## src/rtl/ls_pkg.sv

```systemverilog
// Shared state/mode encodings for the life-support array and its compartment channels.
package ls_pkg;

  typedef enum logic [1:0] {
    ST_OFF  = 2'd0,
    ST_NORM = 2'd1,
    ST_DEF  = 2'd2,
    ST_STL  = 2'd3
  } state_t;

  typedef enum logic [1:0] {
    MD_NORM = 2'd0,
    MD_DEF  = 2'd1,
    MD_STL  = 2'd2,
    MD_RSV  = 2'd3
  } mode_t;

  // Reserved mode code falls back to normal operation.
  function automatic state_t mode_to_state(input logic [1:0] m);
    case (mode_t'(m))
      MD_DEF:  return ST_DEF;
      MD_STL:  return ST_STL;
      default: return ST_NORM;
    endcase
  endfunction

endpackage

```

## src/rtl/ls_channel.sv

```systemverilog
// One compartment: saturating O2 and temperature tracking plus its fatal flag.
module ls_channel
  import ls_pkg::*;
#(
  parameter int W          = 8,
  parameter int TEMP_LIMIT = 100
) (
  input  logic         clk,
  input  logic         rst,
  input  logic         load,
  input  logic         run,
  input  logic         stealth,
  input  logic [W-1:0] o2_init,
  input  logic [W-1:0] temp_set,
  input  logic         o2sup,
  output logic [W-1:0] o2,
  output logic [W-1:0] temp,
  output logic         fatal
);

  localparam logic [W-1:0] LIMIT = W'(TEMP_LIMIT);

  always_ff @(posedge clk or negedge rst) begin
    if (!rst) begin
      o2   <= '0;
      temp <= '0;
    end else if (load) begin
      o2   <= o2_init;
      temp <= temp_set;
    end else if (run) begin
      if (o2sup) o2 <= (o2 == '1) ? o2 : o2 + W'(1);
      else       o2 <= (o2 == '0) ? o2 : o2 - W'(1);
      if (stealth)               temp <= (temp == '1) ? temp : temp + W'(1);
      else if (temp < temp_set)  temp <= temp + W'(1);
      else if (temp > temp_set)  temp <= temp - W'(1);
    end
  end

  assign fatal = run & ((temp >= LIMIT) | (o2 == '0));

endmodule

```

## src/rtl/life_support_array.sv

```systemverilog
// Life-support controller: power/shield FSM plus CH compartment channels.
// Optional LS_STICKY_ALARM_EN latches alarm until load or reset.
module life_support_array
  import ls_pkg::*;
#(
  parameter int W          = 8,
  parameter int CH         = 4,
  parameter int TEMP_LIMIT = 100,
  parameter int SHIELD_MAX = 200,
  parameter int ATK_DMG    = 5,
  parameter int CHRG_STEP  = 4
) (
  input  logic            clk,
  input  logic            rst,
  input  logic            load,
  input  logic [W-1:0]    pwr_in,
  input  logic [W-1:0]    shield_in,
  input  logic [CH*W-1:0] o2_in,
  input  logic [CH*W-1:0] temp_set,
  input  logic [CH-1:0]   o2sup,
  input  logic            chrg,
  input  logic            atk,
  input  logic [1:0]      mode,
  output logic [W-1:0]    power,
  output logic [W-1:0]    shield,
  output logic [CH*W-1:0] o2,
  output logic [CH*W-1:0] temp,
  output logic [CH-1:0]   fatal,
  output logic            alarm,
  output logic [1:0]      state
);

  localparam logic [W:0]   CHRG = (W+1)'(CHRG_STEP);
  localparam logic [W-1:0] ATK  = W'(ATK_DMG);
  localparam logic [W-1:0] SMAX = W'(SHIELD_MAX);

  state_t       st;
  logic [W:0]   sum;
  logic [W-1:0] drain;
  logic [W-1:0] power_next;
  logic [W-1:0] shield_next;

  always_comb begin
    sum         = {1'b0, power} + CHRG;
    drain       = (st == ST_NORM) ? W'(1) : W'(2);
    power_next  = power;
    shield_next = shield;
    if (chrg) power_next = sum[W] ? '1 : sum[W-1:0];
    else      power_next = (power > drain) ? power - drain : '0;
    if (atk)                                shield_next = (shield > ATK) ? shield - ATK : '0;
    else if (st == ST_DEF && shield < SMAX) shield_next = shield + W'(1);
  end

  // Mode is honoured only while power remains; the transition uses pre-update power.
  always_ff @(posedge clk or negedge rst) begin
    if (!rst) begin
      st     <= ST_OFF;
      power  <= '0;
      shield <= '0;
    end else if (load) begin
      st     <= ST_NORM;
      power  <= pwr_in;
      shield <= shield_in;
    end else if (st != ST_OFF) begin
      st     <= (power == '0) ? ST_NORM : mode_to_state(mode);
      power  <= power_next;
      shield <= shield_next;
    end
  end

  assign state = st;

  for (genvar i = 0; i < CH; i++) begin : g_ch
    ls_channel #(.W(W), .TEMP_LIMIT(TEMP_LIMIT)) u_ch (
      .clk      (clk),
      .rst      (rst),
      .load     (load),
      .run      (st != ST_OFF),
      .stealth  (st == ST_STL),
      .o2_init  (o2_in[i*W +: W]),
      .temp_set (temp_set[i*W +: W]),
      .o2sup    (o2sup[i]),
      .o2       (o2[i*W +: W]),
      .temp     (temp[i*W +: W]),
      .fatal    (fatal[i])
    );
  end

`ifdef LS_STICKY_ALARM_EN
  logic latched;
  always_ff @(posedge clk or negedge rst) begin
    if (!rst)         latched <= 1'b0;
    else if (load)    latched <= 1'b0;
    else if (|fatal)  latched <= 1'b1;
  end
  assign alarm = latched | (|fatal);
`else
  assign alarm = |fatal;
`endif

endmodule

```

## config.mk

```make
export PLATFORM = asap7
export DESIGN_NAME = life_support_array
export DESIGN_NICKNAME = d
export VERILOG_FILES = /design/src/rtl/ls_pkg.sv /design/src/rtl/ls_channel.sv /design/src/rtl/life_support_array.sv
export SDC_FILE = /design/constraint.sdc
export NUM_CORES = 1
export LEC_CHECK = 0
export ABC_AREA = 1
export BUFFER_PORTS_ARGS = -buffer_cell BUFx4_ASAP7_75t_R
export CORE_MARGIN = 2
export CORE_UTILIZATION = 23
export CORNER = BC
export CTS_CLUSTER_SIZE = 14
export DETAILED_ROUTE_END_ITERATION = 12
export GPL_TIMING_DRIVEN = 0
export PLACE_DENSITY = 0.48
export SYNTH_ARGS = -nofsm -noshare
export SYNTH_HDL_FRONTEND = slang
export SYNTH_SLANG_ARGS = --single-unit
```

## constraint.sdc

```tcl
# times in ps, capacitances in fF
create_clock -name clk -period 370 [get_ports clk]
set_input_delay 37 -clock clk [delete_from_list [all_inputs] [get_ports clk]]
set_output_delay 37 -clock clk [all_outputs]
set_load 2 [all_outputs]
```

==> implementation parameters <==
Parameter                              Value

Synth
  Sequential cell area fraction in the yosys report ... between 20% and 30%
  Adder-cell share of the synthesized area ... less than 1%
  Proportion of netlist area held by the largest area contributor ... roughly a fifth
  Fraction of registers with async set/reset ... 100%
  Synthesized instance count ... about 1200
  Number of warnings issued by yosys ... 1
  Avg Inst Size Synth ... 0.117 um2
  Most area-consuming cells after synthesis ... DFFASRHQNx1_ASAP7_75t_R (21%), NAND2x1_ASAP7_75t_R (11%), XOR2x2_ASAP7_75t_R (9.0%), OAI21x1_ASAP7_75t_R (8.9%), NOR2x1_ASAP7_75t_R (8.4%)
  Most instantiated flip-flop cell in the synthesis netlist ... DFFASRHQNx1_ASAP7_75t_R
  Unique cell type count in the Yosys netlist ... 40
  Fraction of the mapped netlist area in simple logic gates ... between 30 and 40%
  Compound-gate portion of the synthesized area ... 25.5%
  Register bit total from synthesis ... 82
  Post-synthesis cell type with the largest combined area ... DFFASRHQNx1_ASAP7_75t_R
  Synthesized-area fraction occupied by xor and xnor cells ... 11.0%
  Mapped cell area ... 145 um2
  Dominant combinational cell family by area after synthesis ... simple AND/OR/NAND/NOR gates

Final layout
  Fraction of layout instances using a drive strength above 1 ... roughly 32%
  Area growth from synthesis to layout ... 20.0%
  Total Nets Final ... 1602
  Most common cell after layout, fill and taps aside ... NAND2x1_ASAP7_75t_R
  Diode insertion count for antenna repair ... 0
  Number of cells in the finished layout apart from fillers ... around 1700
  Leading cell types in the layout, fill and taps excluded ... NAND2x1_ASAP7_75t_R (186), BUFx4_ASAP7_75t_R (175), INVx1_ASAP7_75t_R (143)

GRT
  Global-route wire length before repair ... about 6900 um
  Maximum number of pins on one net before global-route repair ... 83
  Vias in the first global route ... about 11000
  Total congestion overflow ... 0
  Aggregate global-route resource usage ... roughly 6.7%

Placement
  DPL Wire Length ... about 3700 um
  Placed Cells incl. Taps ... around 1700
  Final weighted congestion in routability-driven placement ... 0.569
  Number of port buffers ... 175

Detailed routing
  Via density per instance ... between 6 and 7
  Routed wire length ... 4740 um
  DRC marker count from the first detailed-route iteration ... between 150 and 200
  First-pass DRT Iterations ... 4
  Routed wire per std cell ... between 2 and 3 um
  Post-route DRC violation count ... 0
  Vias after detailed routing ... roughly 12000
  Final ANT Viol Nets ... 0

Clock tree
  Number of instances resized during post-cts repair ... 0
  Number of clock sinks ... 82
  Clock network latency to the later pin of the worst-skew pair ... 48 ps
  Clock root cell ... BUFx8_ASAP7_75t_R
  H-Tree Level Count ... 3
  # hold bufs at CTS ... 0
  Post-CTS setup buffers ... 0
  CTS tree ... built
  Number of buffers created by CTS ... 9
  Max Buffers Root-to-Sink ... 2
  Clock transition at the registers of the reported paths ... ~15 ps

STA
  Final slew viol count ... 0
  Clock skew ... between 5 and 6 ps
  Sum of negative setup slack ... 0 ps
  Clock period minus worst slack ... 279 ps
  Setup repair after global routing missed its margin ... false
  Highest clock rate ... ~3600 MHz
  Number of endpoints failing setup at the final stage ... 0
  Final clock period utilization by the worst path ... ~76%
  Worst relative slew slack ... about a quarter
  Worst Hold Margin ... about 5.6 ps
  Total count of hold-check failures in the final report ... 0
  Measured slew at the worst slew-check pin ... approximately 240 ps

Pwr
  Final Total Pwr ... 2.56 mW
  Leak Pwr ... 102 nW
  Power Density ... about 15000 nW/um2
  Largest vdd supply drop ... about 0.0027 V

Critical path
  Worst setup EP type ... output pin
  Top fanout value on the critical path ... 9
  Critical path data required time ... 333 ps
  Critical path launch point type ... register
  Worst setup path category ... reg -> out
  Depth of the worst register-to-register path ... 8
  Arrival @ worst endpoint ... about 240 ps

Floorplanning
  Vertical die dimension ... 29.1 um
  Die X-Extent ... 29.1 um
  Overall die area ... between 800 and 900 um2
  Initial cell density of the core ... 23.4%
  Core area ... roughly 620 um2
  I/O Pins ... around 180
  Row cnt ... between 90 and 100

Run status
  Result of the run ... finished, final reports clean

Run
  Max Cap Violations ... 0

Hold path
  Type of the tightest min-delay check ... in -> async
[flip-flops by register name (all words and copies together), names as in the netlist]
signal	cells
g_ch.u_ch.temp	32
g_ch.u_ch.o2	32
power	8
shield	8
state	2
[cells in the mapped netlist, types with 2 or more instances]
library cell / number
AO32x1_ASAP7_75t_R: 4
OA21x2_ASAP7_75t_R: 26
INVx1_ASAP7_75t_R: 143
NAND2x1_ASAP7_75t_R: 186
NAND3x1_ASAP7_75t_R: 28
AOI22x1_ASAP7_75t_R: 14
NOR3x1_ASAP7_75t_R: 8
OAI21x1_ASAP7_75t_R: 111
OA211x2_ASAP7_75t_R: 3
AND4x1_ASAP7_75t_R: 13
AO22x1_ASAP7_75t_R: 3
AND3x1_ASAP7_75t_R: 27
BUFx4f_ASAP7_75t_R: 6
OR4x1_ASAP7_75t_R: 3
NAND2x2_ASAP7_75t_R: 7
AO21x1_ASAP7_75t_R: 80
NOR2x1_ASAP7_75t_R: 140
BUFx6f_ASAP7_75t_R: 4
INVx2_ASAP7_75t_R: 14
NOR2x2_ASAP7_75t_R: 7
OR3x1_ASAP7_75t_R: 4
BUFx2_ASAP7_75t_R: 30
XNOR2x2_ASAP7_75t_R: 18
BUFx3_ASAP7_75t_R: 21
AND2x4_ASAP7_75t_R: 2
XOR2x2_ASAP7_75t_R: 82
FAx1_ASAP7_75t_R: 4
AOI211x1_ASAP7_75t_R: 4
OR2x2_ASAP7_75t_R: 11
AOI21x1_ASAP7_75t_R: 80
OAI22x1_ASAP7_75t_R: 7
DFFASRHQNx1_ASAP7_75t_R: 82
AND2x2_ASAP7_75t_R: 61
[metrics by stage]
step | util [%] | worst slack, ps | area (um2)
2_1_floorplan | - | 158 | 149
3_3_place_gp | 27.7 | 118 | 172
3_5_place_dp | 27.7 | 117 | 172
4_1_cts | 28.0 | 86.8 | 174
5_1_grt | 28.0 | 80.0 | 174
6_report | 28.0 | 90.5 | 174
[metal layers]
metal / up-vias / global-route usage, % / wire length (um) / part of all wire (%)
M1: 4422 / - / - / -
M2: 6499 / 15.0 / 1910 / 40
M3: 564 / 12.8 / 2200 / 46
M4: 111 / 2.97 / 441 / 9.3
M5: 3 / 1.79 / 189 / 4.0
M6: 0 / 0 / 5 / 0.11
M7: - / 0 / 0 / 0
[power by group]
part           internal, mW  switching, mW
logic                 0.820          0.946
registers             0.417         0.0905
clock network         0.137          0.152
[cells by family (layout without fill, tap and decap cells)]
logic type                 after synthesis  after routing
xor gates and xnor gates               100            100
adders and majority gates                5              5
DFF                                     82             82
buffers and inverters                  219            409
and+or+nand+nor                        500            500
AOI/OAI and AO/OA                      333            333
other                                    1             82
[layout make-up]
type,count,area [um2]
Buffer,61,5.31
Clock buffer,10,1.81
Clock inverter,5,0.452
Fill cell,3030,448
Inverter,158,7.16
Multi-Input combinational cell,938,102
Sequential cell,82,31.1
Tap cell,184,5.37
Tie cell,82,3.59
Timing Repair Buffer,175,17.9
[worst max-delay path: stages, from the launching register on]
cell and delay (ps):
DFFASRHQNx1_ASAP7_75t_R 39, BUFx2_ASAP7_75t_R 26, NOR2x1_ASAP7_75t_R 13, INVx1_ASAP7_75t_R 14
AO21x1_ASAP7_75t_R 16, INVx1_ASAP7_75t_R 6, AO21x1_ASAP7_75t_R 18, OA21x2_ASAP7_75t_R 20
OR3x1_ASAP7_75t_R 21, BUFx4_ASAP7_75t_R 20
[worst paths after layout]
check | from | slack (ps) | endpoint
min reg2reg | shield[4]$_DFFE_PN0P_ | 46 | shield[4]$_DFFE_PN0P_
max in group asynchronous | rst | 294 | power[0]$_DFFE_PN0P_
max reg2reg | state[0]$_DFFE_PN0P_ | 120 | g_ch[3].u_ch.temp[7]$_DFFE_PN0P_
min in group clk | shield_in[1] | 6 | shield[1]$_DFFE_PN0P_
max | g_ch[1].u_ch.temp[5]$_DFFE_PN0P_ | 91 | alarm
min | rst | 6 | g_ch[3].u_ch.temp[3]$_DFFE_PN0P_
Power figures use the tool's default switching activity.
